--- config.mk ---
export PLATFORM = ihp-sg13g2
export DESIGN_NAME = shift_arbiter
export DESIGN_NICKNAME = d
export VERILOG_FILES = /design/src/rtl/shift_arbiter_pkg.sv /design/src/rtl/shift_arbiter_shifter.sv /design/src/rtl/shift_arbiter.sv
export SDC_FILE = /design/constraint.sdc
export NUM_CORES = 1
export LEC_CHECK = 0
export ABC_AREA = 0
export BUFFER_PORTS_ARGS = -buffer_cell sg13g2_buf_1
export CAP_MARGIN = 15
export CORE_AREA = 20 20 95 113
export CTS_CLUSTER_SIZE = 8
export DETAILED_ROUTE_END_ITERATION = 10
export DIE_AREA = 0 0 115 133
export PLACE_DENSITY = 0.85
export SYNTH_ARGS = -nofsm -noshare
export SYNTH_HDL_FRONTEND = slang
export SYNTH_SLANG_ARGS = --single-unit
--- constraint.sdc ---
create_clock -name clk -period 1.7 [get_ports clk]
set_clock_uncertainty 0.05 [all_clocks]
set_input_delay 0.34 -clock clk [delete_from_list [all_inputs] [get_ports clk]]
set_output_delay 0.34 -clock clk [all_outputs]
set_load 0.01 [all_outputs]
--- src/rtl/shift_arbiter_pkg.sv ---
// Opcode constants and decode helper shared by shift_arbiter and its shifter.
// SHIFT_ARBITER_ASR_EN enables arithmetic-right decode for OP_ASR; otherwise it passes through.
`ifndef DEFAULT_WIDTH
`define DEFAULT_WIDTH 8
`endif

package shift_arbiter_pkg;

  localparam int OP_W = 3;

  typedef enum logic [OP_W-1:0] {
    OP_LSL = 3'b000,
    OP_LSR = 3'b001,
    OP_ROL = 3'b010,
    OP_ROR = 3'b011,
    OP_ASR = 3'b100
  } op_e;

  typedef struct packed {
    logic rot;
    logic left;
`ifdef SHIFT_ARBITER_ASR_EN
    logic sign;
`endif
    logic pass;
  } shift_ctrl_t;

  // Unlisted opcodes (and OP_ASR when sign-fill is compiled out) pass a through.
  function automatic shift_ctrl_t decode_op(input logic [OP_W-1:0] op);
    shift_ctrl_t c;
    c = '0;
    case (op)
      OP_LSL: c.left = 1'b1;
      OP_LSR: c.left = 1'b0;
      OP_ROL: begin
        c.rot  = 1'b1;
        c.left = 1'b1;
      end
      OP_ROR: c.rot = 1'b1;
`ifdef SHIFT_ARBITER_ASR_EN
      OP_ASR: c.sign = 1'b1;
`endif
      default: c.pass = 1'b1;
    endcase
    return c;
  endfunction

endpackage

--- src/rtl/shift_arbiter_shifter.sv ---
// Combinational barrel shifter: logical/rotate left/right, optional sign fill (SHIFT_ARBITER_ASR_EN).
// Zero latency; no flow control.
module shift_arbiter_shifter #(
  parameter int N = `DEFAULT_WIDTH,
  localparam int SW = $clog2(N)
) (
`ifdef SHIFT_ARBITER_ASR_EN
  input  logic          sign_i,
`endif
  input  logic [N-1:0]  a_i,
  input  logic [SW-1:0] amt_i,
  input  logic          rot_i,
  input  logic          left_i,
  output logic [N-1:0]  y_o
);

  logic [SW:0]  inv_amt;
  logic [N-1:0] rol, ror, srl, sr;

  // Shifting by N yields zero, so amt = 0 rotates cleanly without a special case.
  assign inv_amt = (SW+1)'(N) - {1'b0, amt_i};
  assign rol     = (a_i << amt_i) | (a_i >> inv_amt);
  assign ror     = (a_i >> amt_i) | (a_i << inv_amt);
  assign srl     = a_i >> amt_i;

`ifdef SHIFT_ARBITER_ASR_EN
  assign sr = (sign_i && a_i[N-1]) ? (srl | ~({N{1'b1}} >> amt_i)) : srl;
`else
  assign sr = srl;
`endif

  always_comb begin
    y_o = sr;
    if (rot_i) begin
      y_o = left_i ? rol : ror;
    end else if (left_i) begin
      y_o = a_i << amt_i;
    end
  end

endmodule

--- src/rtl/shift_arbiter.sv ---
// Two-requester round-robin arbiter feeding one shifter into a single result register; 1-cycle latency.
// Readies drop while the result slot is full and not being drained; SHIFT_ARBITER_ASR_EN enables ASR.
module shift_arbiter
  import shift_arbiter_pkg::*;
#(
  parameter int N = `DEFAULT_WIDTH
) (
  input  logic                 clk,
  input  logic                 rst,
  input  logic                 req0_valid,
  output logic                 req0_ready,
  input  logic [N-1:0]         req0_a,
  input  logic [$clog2(N)-1:0] req0_b,
  input  logic [OP_W-1:0]      req0_op,
  input  logic                 req1_valid,
  output logic                 req1_ready,
  input  logic [N-1:0]         req1_a,
  input  logic [$clog2(N)-1:0] req1_b,
  input  logic [OP_W-1:0]      req1_op,
  output logic                 res_valid,
  input  logic                 res_ready,
  output logic [N-1:0]         res_data,
  output logic                 res_src
);

  localparam int SW = $clog2(N);

  logic         res_valid_q, res_valid_d;
  logic [N-1:0] res_data_q, res_data_d;
  logic         res_src_q, res_src_d;
  logic         ptr_q, ptr_d;

  logic          slot_free, gnt0, gnt1, xfer, sel;
  logic [N-1:0]  mux_a, shift_y;
  logic [SW-1:0] mux_b, amt;
  logic [OP_W-1:0] mux_op;
  shift_ctrl_t   ctrl;

  // Grants use only handshake state so readies never depend on operand data.
  assign slot_free  = !res_valid_q || res_ready;
  assign gnt0       = !rst && slot_free && req0_valid && (!req1_valid || !ptr_q);
  assign gnt1       = !rst && slot_free && req1_valid && (!req0_valid || ptr_q);
  assign xfer       = gnt0 || gnt1;
  assign sel        = gnt1;
  assign req0_ready = gnt0;
  assign req1_ready = gnt1;

  assign mux_a  = sel ? req1_a  : req0_a;
  assign mux_b  = sel ? req1_b  : req0_b;
  assign mux_op = sel ? req1_op : req0_op;
  assign ctrl   = decode_op(mux_op);
  assign amt    = ctrl.pass ? '0 : mux_b;

  shift_arbiter_shifter #(.N(N)) u_shifter (
`ifdef SHIFT_ARBITER_ASR_EN
    .sign_i (ctrl.sign),
`endif
    .a_i    (mux_a),
    .amt_i  (amt),
    .rot_i  (ctrl.rot),
    .left_i (ctrl.left),
    .y_o    (shift_y)
  );

  always_comb begin
    res_valid_d = res_valid_q;
    res_data_d  = res_data_q;
    res_src_d   = res_src_q;
    ptr_d       = ptr_q;
    if (xfer) begin
      res_valid_d = 1'b1;
      res_data_d  = shift_y;
      res_src_d   = sel;
      ptr_d       = !sel;
    end else if (res_ready) begin
      res_valid_d = 1'b0;
    end
  end

  always_ff @(posedge clk) begin
    if (rst) begin
      res_valid_q <= 1'b0;
      res_data_q  <= '0;
      res_src_q   <= 1'b0;
      ptr_q       <= 1'b0;
    end else begin
      res_valid_q <= res_valid_d;
      res_data_q  <= res_data_d;
      res_src_q   <= res_src_d;
      ptr_q       <= ptr_d;
    end
  end

  assign res_valid = res_valid_q;
  assign res_data  = res_data_q;
  assign res_src   = res_src_q;

endmodule

Word-level counts from Yosys, hierarchy flattened
Index checks and enable logic that the tools add are counted.

Add/subtract/negate cells: 1. Equality and inequality tests: 3. Shift-type cells: 4. Multiplexer cells: 11. Bitwise logic cells: 2. Reduce and logical (&&, ||, !) cells: 20.

Operators by type and width (number): 8-bit two-way mux (4); 8-bit OR (2); 3-bit two-way mux (3); 8-bit by 3-bit << shifter with 8-bit output (1); 8-bit by 4-bit << shifter with 8-bit output (1); 8-bit by 3-bit >> shifter with 8-bit output (1); 8-bit by 4-bit >> shifter with 8-bit output (1); 3-bit by 2-bit == test with 1-bit output (second input constant) (2); 1-bit logical NOT (6); 1-bit logical AND (5); 1-bit logical OR (4); 1-bit two-way mux (4); 2-bit OR reduction (2); 4-bit OR reduction (1); 4-bit by 3-bit subtractor with 4-bit output (first input constant) (1); 3-bit by 1-bit == test with 1-bit output (second input constant) (1); 3-bit logical NOT (1); 2-bit nonzero test (1).

Flip-flop bits (word level): 11. Bits of input ports: 33. Output and inout bits: 12. Word-level logic and storage cells: 45.

Logic depth before layout (Yosys ltp)
Gate-level depths: netlist of the first run.

Depth in word-level cells: 14. Mapped depth: 11. Mapped depth without buffers: 9.

Modules after synthesis
Synthesis of the first run repeated with hierarchy kept, for this count alone.

Cells, all modules: 225. Area total of the unflattened synthesis: 3113.3 um^2.

Modules (own cells, without submodules): shift_arbiter_shifter (instances 1, cells an instance 153, area each 1790.6 um^2, sequential area each 0.0 um^2); shift_arbiter (instances 1, cells an instance 72, area each 1322.7 um^2, sequential area each 538.9 um^2).

Worst setup path after synthesis of the first run
Ideal clock, no wire load.

Path type: input to register. Start: input req0_op[2]. End: register res_data_q[4] (netlist: res_data[4]). Library setup time: 0.125 ns. Arrival: 1.502 ns. Setup slack: 0.023 ns. Cell stages on the path: 9. Path through: buf_4 -> nand2b_2 -> buf_2 -> mux2_1 -> mux2_1 -> mux2_1 -> mux2_1 -> a221oi_1 -> o21ai_1.

Cells in the longest elaborated chain, start to end: 9. Elaborated cells between the ends (all ways): 21. Classes of those cells: add/sub: 1; eq/ne: 3; shift: 4; mux: 7; bitwise: 2; reduce/logical: 4.

Ends and longest elaborated chain: start, declared (line shift_arbiter.sv:14) `input logic [OP_W-1:0] req0_op,`; 3-bit two-way mux (*) (line shift_arbiter.sv:50) `assign mux_op = sel ? req1_op : req0_op;`; 3-bit by 2-bit == test with 1-bit output, or another cell as far along (line shift_arbiter_pkg.sv:32) `case (op)`; 4-bit OR reduction (no line); 3-bit two-way mux (line shift_arbiter.sv:52) `assign amt = ctrl.pass ? '0 : mux_b;`; 4-bit by 3-bit subtractor with 4-bit output (line shift_arbiter_shifter.sv:21) `assign inv_amt = (SW+1)'(N) - {1'b0, amt_i};`; 8-bit by 4-bit << shifter with 8-bit output / 8-bit by 4-bit >> shifter with 8-bit output (equally long branches) (line shift_arbiter_shifter.sv:23, shift_arbiter_shifter.sv:22); 8-bit OR (on tied branches) (line shift_arbiter_shifter.sv:23, shift_arbiter_shifter.sv:22); 8-bit two-way mux (line shift_arbiter_shifter.sv:35) `y_o = left_i ? rol : ror;`; 8-bit two-way mux (*) (line shift_arbiter_shifter.sv:34) `if (rot_i) begin`; end signal, assigned (line shift_arbiter.sv:88) `res_data_q <= res_data_d;`; end, declared (line shift_arbiter.sv:29) `logic [N-1:0] res_data_q, res_data_d;`.

Every way passes the cells marked *; elsewhere a longest branch is shown, timed or not. A chain may end at the register's enable or synchronous reset.

Final worst setup path of the first run
Start: input res_ready. End: register res_data_q[2] (netlist: res_data[2]).

Cells in the longest elaborated chain, start to end: 13. Elaborated cells between the ends (all ways): 30. Classes of those cells: add/sub: 1; eq/ne: 3; shift: 4; mux: 9; bitwise: 2; reduce/logical: 11.

Ends and longest elaborated chain: start, declared (line shift_arbiter.sv:21) `input logic res_ready,`; 1-bit logical OR (*) (line shift_arbiter.sv:40) `assign slot_free = !res_valid_q || res_ready;`; 1-bit logical AND (*) (line shift_arbiter.sv:41, shift_arbiter.sv:42); 1-bit logical AND (2 in series) (line shift_arbiter.sv:42) `assign gnt1 = !rst && slot_free && req1_valid && (!req0_valid || ptr_q);`; 3-bit two-way mux (line shift_arbiter.sv:50); 3-bit by 2-bit == test with 1-bit output, or another cell as far along (line shift_arbiter_pkg.sv:32); 4-bit OR reduction (no line); 3-bit two-way mux (line shift_arbiter.sv:52); 4-bit by 3-bit subtractor with 4-bit output (line shift_arbiter_shifter.sv:21); 8-bit by 4-bit << shifter with 8-bit output / 8-bit by 4-bit >> shifter with 8-bit output (equally long branches) (line shift_arbiter_shifter.sv:23, shift_arbiter_shifter.sv:22); 8-bit OR (on tied branches) (line shift_arbiter_shifter.sv:23, shift_arbiter_shifter.sv:22); 8-bit two-way mux (line shift_arbiter_shifter.sv:35); 8-bit two-way mux (line shift_arbiter_shifter.sv:34).

Marked as above.

==> impl_metrics.ini, run 1 <==
[setup_path]
cp_data_required_time_ns = 1.70
critPathTopFamily = simple AND/OR/NAND/NOR gates
worstSetupPathType = primary input to flop
worstPathArrival_ns = 1.65
cp-start-kind = primary input
critical_path.slowest_cell = mux2_2
crit_fanout = 6
cp_num_buf_inv = 5
r2r_cells = 10
worstSetupEndpointType = flop
path_cells = buf_2, nand2b_2, nand4_1, buf_4, buf_16, buf_4, mux2_2, buf_1, nand2_1, a21oi_1, nor4_1, or3_1, a21oi_1
cp.depth = 13
max_stage_delay_ns = 0.21

[status]
status = completed

[run]
drv_cap = 0

[cts]
clockBufferDepth = 2
cts_tree = built
cts_htree_levels = 1
cts.sink_count = 11
cts.reportedPaths.clkPinSlew_ns = 0.04
clkLatencyLatePin_ns = 0.17
cts_root_buf = buf_4
numCtsBuffers = 3

[synthesis]
yosysWarnings = 1
synth_largest_area_cell = mux2_1
synth.ff_latch_count = 11
synth_top_area_frac = 0.396
syn_area_um2 = 3480
ys_types = 30
ys_seq_area_frac = 0.155
syn_avg_cell_area_um2 = 13.9
synth_area_leaders = mux2_1 40%, dfrbpq_1 15%, a21oi_1 4.4%
synth_cells = 251

[place]
gp_congestion = 0.548
dpl_worst_slack_ns = -0.156
place_hpwl_um = 7540
port_buffers = 44
place_area_um2 = 4290
dp.cells = 352

[detailed_routing]
dr_total_vias = 2283
wl_per_cell_um = 24.4
vias_per_cell = 6.34
drt_iter0_drc = 177
route.detailed.drc = 0
firstDrtPassIters = 4
detail-route-antenna-nets = 0
wirelength_um = 8790

[floorplan]
nWellTaps = 0
coreArea_um2 = 6470
initial_utilization = 0.538
die_h_um = 133
rows = 23
ios = 45
die_area_um2 = 15300
die_width_um = 115

[sta]
setup_viol = 0
worst_slack_ns = 0.0477
fanout_violations = 0
hold_viol = 0
report.final.slew_viol_count = 0
finalCriticalPeriod_ns = 1.65
final.setup.tns_ns = 0
holdWs_ns = 0.242
slew_headroom = 0.905
min_period_over_period = 0.972
fmax_mhz = 605
worst_slew_pin_slew_ns = 0.237

[finish]
fillCellCount = 315
stdcell_count = 360
syn_to_final_growth_pct = 28.1
register_area_um2 = 541
fin_nets = 394
multi_input_area_um2 = 2790
antennaDiodeCount = 0
drive_gt1_frac = 0.111
final_cell_area_um2 = 4460

[grt]
grt_overflow = 0
grt_pass1_vias = 2172
grt_max_degree = 9
grt_pass1_wl_um = 13400
antenna_found_initial = 0
track_usage = 0.0778

[worst_hold_path]
hp-class = flop to flop
min_path_cells = 2

[power]
power.density_nw_per_um2 = 224
p_leak_nw = 157
ir_drop_v = 0.00243
layout make-up:
cell class / count / share of cell area
multi-input cells: 223 / 0.625
repair buffers: 108 / 0.219
flip-flops and latches: 11 / 0.121
tie cells: 11 / 0.0179
clock buffers: 3 / 0.00976
inverters: 3 / 0.00529
clock inverters: 1 / 0.00122
synth_stat cells (all sizes together):
| master | instances |
|---|---|
| inv | 3 |
| a21o | 4 |
| or3 | 1 |
| nor3 | 3 |
| nand2b | 13 |
| and4 | 1 |
| a21oi | 17 |
| and3 | 1 |
| nand4 | 1 |
| nand3 | 5 |
| mux2 | 76 |
| xor2 | 4 |
| buf | 13 |
| nand3b | 1 |
| a221oi | 9 |
| or2 | 4 |
| nor4 | 2 |
| o21ai | 17 |
| nor2b | 12 |
| nand2 | 21 |
| nor2 | 20 |
| tiehi | 1 |
| a22oi | 5 |
| dfrbpq | 11 |
| and2 | 6 |
worst reg2reg max path: stages, from the launching register on:
cell and delay (ns):
dfrbpq_2 0.20, nand2b_1 0.08, nand4_1 0.13, buf_4 0.13, buf_1 0.08, mux2_1 0.24, buf_1 0.12, mux2_1 0.20
a221oi_1 0.16, o21ai_1 0.07, nor2b_1 0.08
per-stage QoR:
stage	utilization	total power [mW]
6_report	0.689	1.00
3_3_place_gp	0.664	0.844
3_5_place_dp	0.664	0.860
2_1_floorplan	-	0.698
5_1_grt	0.689	1.05
4_1_cts	0.672	0.981
sequential cells by signal, summed over array words and instances (netlist names):
signal,cells
res_valid,1
ptr_q,1
res_src,1
res_data,8
cells in the final DEF, fill, tap and decap left out, drive strengths merged:
cell    count
a22oi       5
or3         1
a21oi      17
nand2      21
and3        1
nor4        2
buf       111
nor3        3
xor2        4
a221oi      9
nand3       5
mux2       76
inv         4
a21o        4
nand2b     13
o21ai      17
nand4       1
tiehi      11
or2         4
nand3b      1
and2        6
dfrbpq     11
nor2       20
nor2b      12
and4        1
metal layers:
layer / up-vias / wire [um] / track usage
Metal1: 1137 / - / -
Metal2: 1019 / 4550 / 0.220
Metal3: 125 / 3360 / 0.0993
Metal4: 2 / 855 / 0.00460
Metal5: - / 18 / 0
cell families (layout without fill, tap and decap cells):
| logic type | Yosys count | in the layout | synth area share |
|---|---|---|---|
| other | 1 | 11 | 0.00208 |
| XOR/XNOR | 4 | 4 | 0.0167 |
| AO/OA/AOI/OAI | 52 | 52 | 0.156 |
| flip-flops | 11 | 11 | 0.155 |
| buffers and inverters | 16 | 115 | 0.0490 |
| AND/OR/NAND/NOR | 91 | 91 | 0.225 |
| multiplexers | 76 | 76 | 0.396 |
report_power, final:
group          total [mW]  switching (mW)  internal, mW
clock               0.120          0.0534        0.0665
combinational       0.488           0.231         0.257
sequential          0.393         0.00873         0.384
total                1.00           0.293         0.707
path summary, 6_finish.rpt:
kind | startpoint | endpoint | slack [ns]
setup reg to reg | ptr_q$_SDFFE_PP0P_ | res_data[3]$_SDFFE_PP0P_ | 0.06
hold reg to reg | res_data[4]$_SDFFE_PP0P_ | res_data[4]$_SDFFE_PP0P_ | 0.24
hold / removal | res_data[4]$_SDFFE_PP0P_ | res_data[4]$_SDFFE_PP0P_ | 0.24
setup / recovery | res_ready | res_data[2]$_SDFFE_PP0P_ | 0.05
what timing repair did:
action / 4_1_cts / 5_1_grt
gates resized for setup: 0 / 20
setup buffers: 0 / 4
hold buffers: 0 / 0
endpoints found under the setup margin: 0 / 7
Power figures use the tool's default switching activity.
==> run 2: changes to the inputs <==
clock period = 1.4 ns   (was 1.7 ns; I/O delays follow)
==> run 2 against run 1 <==
  * The run now ends with negative setup slack unresolved
  * Critical path depth is the same
  * Sequential share of layout area shrank 1.3 points
  * Sequential power grew 21%
  * Register-to-register slack lost 0.25 ns
  * Die area is the same
  * Combinational power grew 40%
  * Critical path type unchanged
==> impl_metrics.ini, run 2 (same netlist as run 1, synthesis figures left out) <==
[finish]
final_cell_area_um2 = 4980
layout_commonest_cell = buf_1
layout_common_cells = 116 x buf_1, 63 x mux2_1, 19 x nor2_1
fillCellCount = 276
drive_gt1_frac = 0.182
multi_input_area_um2 = 2880
register_area_um2 = 539
largest_register_ffs = 8
syn_to_final_growth_pct = 43.0
antennaDiodeCount = 0
fin_nets = 436

[grt]
grt_pass1_vias = 2364
track_usage = 0.0837
grt_max_degree = 9
grt_util_metal4 = 0.00521
metal2_usage = 0.239
metal3_usage = 0.105
antenna_found_initial = 0
grt_pass1_wl_um = 14800
busiest_layer = Metal2
grt_overflow = 0

[floorplan]
rows = 23
ios = 45
die_width_um = 115
die_h_um = 133
die_area_um2 = 15300
nWellTaps = 0
initial_utilization = 0.538
coreArea_um2 = 6470

[sta]
hold_viol = 0
fanout_violations = 0
final.setup.tns_ns = -1.37
worst_slack_ns = -0.203
fmax_mhz = 624
report.final.slew_viol_count = 0
min_period_over_period = 1.15
slew_headroom = 0.931
worst_slew_pin_slew_ns = 0.174
rsz0062_at_grt = true
holdWs_ns = 0.253
setup_viol = 8
finalCriticalPeriod_ns = 1.60

[cts]
clockBufferDepth = 2
clkLatencyLatePin_ns = 0.17
cts.sink_count = 11
cts_tree = built
cts.reportedPaths.clkPinSlew_ns = 0.04
ctsHoldBuffers = 0
numCtsBuffers = 3
cts_root_buf = buf_4
cts_htree_levels = 1

[setup_path]
crit_end = res_data[1]$_SDFFE_PP0P_
cp_data_required_time_ns = 1.39
worstPathArrival_ns = 1.59
cp-start-kind = primary input
worstSetupEndpointType = flop
r2r-start = res_valid$_SDFFE_PP0P_
worstSetupStartpoint = res_ready
r2r_slack_ns = -0.19
r2r-end = res_data[1]$_SDFFE_PP0P_
r2r_cells = 12
crit_fanout = 8
worstSetupPathType = primary input to flop

[power]
p_leak_nw = 134
power.density_nw_per_um2 = 262
ir_drop_v = 0.00193
total_power_mw = 1.30

[detailed_routing]
firstDrtPassIters = 4
dr_total_vias = 2601
drt_iter0_drc = 174
wirelength_um = 9900
route.detailed.drc = 0
detail-route-antenna-nets = 0
wl_per_cell_um = 24.6
vias_per_cell = 6.47

[place]
place_hpwl_um = 7810
place_area_um2 = 4610
port_buffers = 44
gp_congestion = 0.540
dpl_worst_slack_ns = -0.333

[worst_hold_path]
hp-class = flop to flop

[run]
drv_cap = 0

[status]
status = complete, but fails checks
violations = negative setup slack
run 2: what timing repair did:
item | CTS | global route
pin swaps | 10 | 10
setup endpoints to repair | 9 | 11
gates resized for setup | 26 | 22
setup buffers | 7 | 8
run 2: worst min-delay path by stage:
stage	startpoint	end	slack, ns	cells past startpoint
after floorplan	res_data[4]$_SDFFE_PP0P_	res_data[4]$_SDFFE_PP0P_	0.24	2
after global placement	res_data[4]$_SDFFE_PP0P_	res_data[4]$_SDFFE_PP0P_	0.23	2
after detailed placement	res_data[4]$_SDFFE_PP0P_	res_data[4]$_SDFFE_PP0P_	0.24	2
after CTS	res_data[4]$_SDFFE_PP0P_	res_data[4]$_SDFFE_PP0P_	0.26	2
after global routing	res_data[2]$_SDFFE_PP0P_	res_data[2]$_SDFFE_PP0P_	0.27	2
final	res_data[4]$_SDFFE_PP0P_	res_data[4]$_SDFFE_PP0P_	0.25	2
run 2: cell type report:
type / instances / share of cell area
Inverter: 3 / 0.00401
Tie cell: 11 / 0.0160
Sequential cell: 11 / 0.108
Clock buffer: 3 / 0.00875
Multi-Input combinational cell: 223 / 0.578
Timing Repair Buffer: 150 / 0.284
Clock inverter: 1 / 0.00109
run 2: worst max-delay path, cell delays in order:
cell and delay [ns]:
buf_1 0.05, nand2b_2 0.08, nand4_1 0.16, buf_8 0.14, buf_8 0.08, mux2_2 0.15
buf_8 0.09, nor2_1 0.15, buf_1 0.12, a22oi_1 0.07, a21oi_1 0.09, a21oi_1 0.05
nor3_1 0.08
run 2: power breakdown:
| part | total, mW | switching [mW] | internal [mW] |
|---|---|---|---|
| combinational | 0.683 | 0.320 | 0.363 |
| clock | 0.145 | 0.0644 | 0.0808 |
| sequential | 0.474 | 0.00892 | 0.465 |
| total | 1.30 | 0.393 | 0.909 |
run 2: metal layers:
layer / up-vias / wire length, um / part of all wire
Metal1: 1216 / - / -
Metal2: 1203 / 5230 / 0.53
Metal3: 180 / 3660 / 0.37
Metal4: 2 / 1010 / 0.10
Metal5: - / 2 / 0.00020
run 2: metrics by stage:
stage          instances   util
2_1_floorplan        261      -
5_1_grt              402  0.770
6_report             402  0.770
3_5_place_dp         384  0.712
3_3_place_gp         384  0.712
4_1_cts              395  0.745
==> run 3: changes to the inputs <==
--- a/config.mk
+++ b/config.mk
@@ -10,5 +10,5 @@
 export CAP_MARGIN = 15
 export CORE_AREA = 20 20 95 113
-export CTS_CLUSTER_SIZE = 8
+export CTS_CLUSTER_SIZE = 7
 export DETAILED_ROUTE_END_ITERATION = 10
 export DIE_AREA = 0 0 115 133
==> constraint.sdc (replaced) <==
create_clock -name clk -period 1.4 [get_ports clk]
set_clock_uncertainty 0.05 [all_clocks]
set_input_delay 0.14 -clock clk [delete_from_list [all_inputs] [get_ports clk]]
set_output_delay 0.14 -clock clk [all_outputs]
set_load 0.01 [all_outputs]
==> run 3 against run 2 <==
  * The run still ends with negative setup slack unresolved
  * Die area stayed put
  * First-iteration DRC count shrank 2.9%
  * Combinational power is 4.7% lower
  * Critical endpoint unchanged
  * Largest power group unchanged
==> impl_metrics.ini, run 3 (same netlist as run 1, synthesis figures left out) <==
[grt]
track_usage = 0.0800
metal3_usage = 0.103
busiest_layer = Metal2
metal2_usage = 0.226
grt_pass1_wl_um = 14000
antenna_found_initial = 0
grt_max_degree = 9
grt_util_metal4 = 0.00460
grt_pass1_vias = 2260
grt_overflow = 0

[detailed_routing]
drt_iter0_drc = 169
firstDrtPassIters = 4
route.detailed.drc = 0
dr_total_vias = 2415
vias_per_cell = 6.19
wl_per_cell_um = 23.8
detail-route-antenna-nets = 0
wirelength_um = 9290

[finish]
stdcell_count = 390
layout_common_cells = 113 x buf_1, 60 x mux2_1, 19 x nor2_1
layout_commonest_cell = buf_1
largest_register_ffs = 8
syn_to_final_growth_pct = 39.1
fin_nets = 424
antennaDiodeCount = 0
drive_gt1_frac = 0.156

[cts]
cts_htree_levels = 1
cts.reportedPaths.clkPinSlew_ns = 0.04
cts.sink_count = 11
clkLatencyLatePin_ns = 0.17
cts_root_buf = buf_4
clockBufferDepth = 2
cts_tree = built
numCtsBuffers = 3

[place]
place_hpwl_um = 7610
dp.cells = 372
port_buffers = 44
gp_congestion = 0.537

[setup_path]
r2r-end = res_data[1]$_SDFFE_PP0P_
worstSetupEndpointType = flop
crit_fanout = 8
worstSetupPathType = flop to flop
r2r_slack_ns = -0.1
crit_end = res_data[1]$_SDFFE_PP0P_
worstPathArrival_ns = 1.49
max_stage_delay_ns = 0.19
cp_num_buf_inv = 4
crit_path_frequent_cell = a21oi_1
cp-start-kind = flop
path_cells = nand2b_1, nand4_1, buf_4, buf_16, buf_8, mux2_2, buf_1, a21oi_1, o21ai_1, a21oi_1, nor3_1
worstSetupStartpoint = ptr_q$_SDFFE_PP0P_
cp.depth = 11
cp_data_required_time_ns = 1.39
critPathTopFamily = buffers and inverters
critical_path.slowest_cell = dfrbpq_2
r2r_cells = 11
r2r-start = ptr_q$_SDFFE_PP0P_

[floorplan]
die_width_um = 115
rows = 23
die_area_um2 = 15300
initial_utilization = 0.538
nWellTaps = 0
ios = 45
coreArea_um2 = 6470
die_h_um = 133

[sta]
slew_headroom = 0.906
hold_viol = 0
report.final.slew_viol_count = 0
finalCriticalPeriod_ns = 1.50
worst_slew_pin_slew_ns = 0.236
fmax_mhz = 668
holdWs_ns = 0.239
fanout_violations = 0
setup_viol = 8
worst_slack_ns = -0.0973
rsz0062_at_grt = true
min_period_over_period = 1.07

[power]
total_power_mw = 1.27
pwr-share-seq = 0.374
p_leak_nw = 136
combPwrFrac = 0.512
ir_drop_v = 0.00229
power.density_nw_per_um2 = 263
switching_share = 0.296
internal_power_mw = 0.897
switchingPower_mw = 0.377
pwr-share-clk = 0.115

[status]
status = complete, but fails checks
violations = negative setup slack

[worst_hold_path]
hp-class = primary input to flop

[run]
drv_cap = 0
run 3: worst min-delay path, delay by kind of cell:
kind	cells	cell delay (ns)
buf+inv	2	0.14
simple gates	1	0.08
compound gates	1	0.06
run 3: cell type report:
cell class              instances  area (um^2)
flip-flops and latches         11          543
clock buffers                   3         43.5
clock inverters                 1         5.44
multi-input cells             223         2850
repair buffers                138         1300
tie cells                      11         79.8
inverters                       3         20.0
fillers                       305         1620
run 3: repair_timing:
action,CTS,global route
setup endpoints to repair,8,8
resized for setup,28,10
hold buffers,0,0
setup buffers,8,6
pin swaps,13,15
run 3: worst min path at each step:
stage                     depth (start not counted)                        to  slack (ns)                     start
final                                             4    res_valid$_SDFFE_PP0P_        0.24                 res_ready
after global routing                              4    res_valid$_SDFFE_PP0P_        0.26                 res_ready
after CTS                                         4    res_valid$_SDFFE_PP0P_        0.24                 res_ready
after detailed placement                          2  res_data[4]$_SDFFE_PP0P_        0.23  res_data[4]$_SDFFE_PP0P_
after global placement                            2  res_data[4]$_SDFFE_PP0P_        0.23  res_data[4]$_SDFFE_PP0P_
after floorplan                                   1    res_valid$_SDFFE_PP0P_        0.14                       rst
run 3: power groups by stage:
stage	Clock (mW)	Sequential [mW]	Combinational (mW)
2_1_floorplan	0	0.487	0.377
3_3_place_gp	0	0.480	0.559
3_5_place_dp	0	0.481	0.579
4_1_cts	0.148	0.476	0.620
5_1_grt	0.164	0.477	0.699
6_report	0.146	0.476	0.651
run 3: per-stage QoR:
step | setup TNS [ns] | utilization | setup WS [ns] | cell area (um^2)
finish | -0.622 | 0.749 | -0.0973 | 4840
global placement | -0.902 | 0.688 | -0.132 | 4450
CTS | -0.639 | 0.730 | -0.0887 | 4720
detailed placement | -1.27 | 0.688 | -0.182 | 4450
global route | -1.37 | 0.749 | -0.206 | 4840
floorplan | -0.195 | - | -0.0534 | 3630
run 3: per-layer routing:
metal | vias to the layer above | wire (um)
Metal3 | 160 | 3540
Metal2 | 1060 | 4710
Metal1 | 1195 | -
Metal4 | 0 | 1050
Metal5 | - | 0
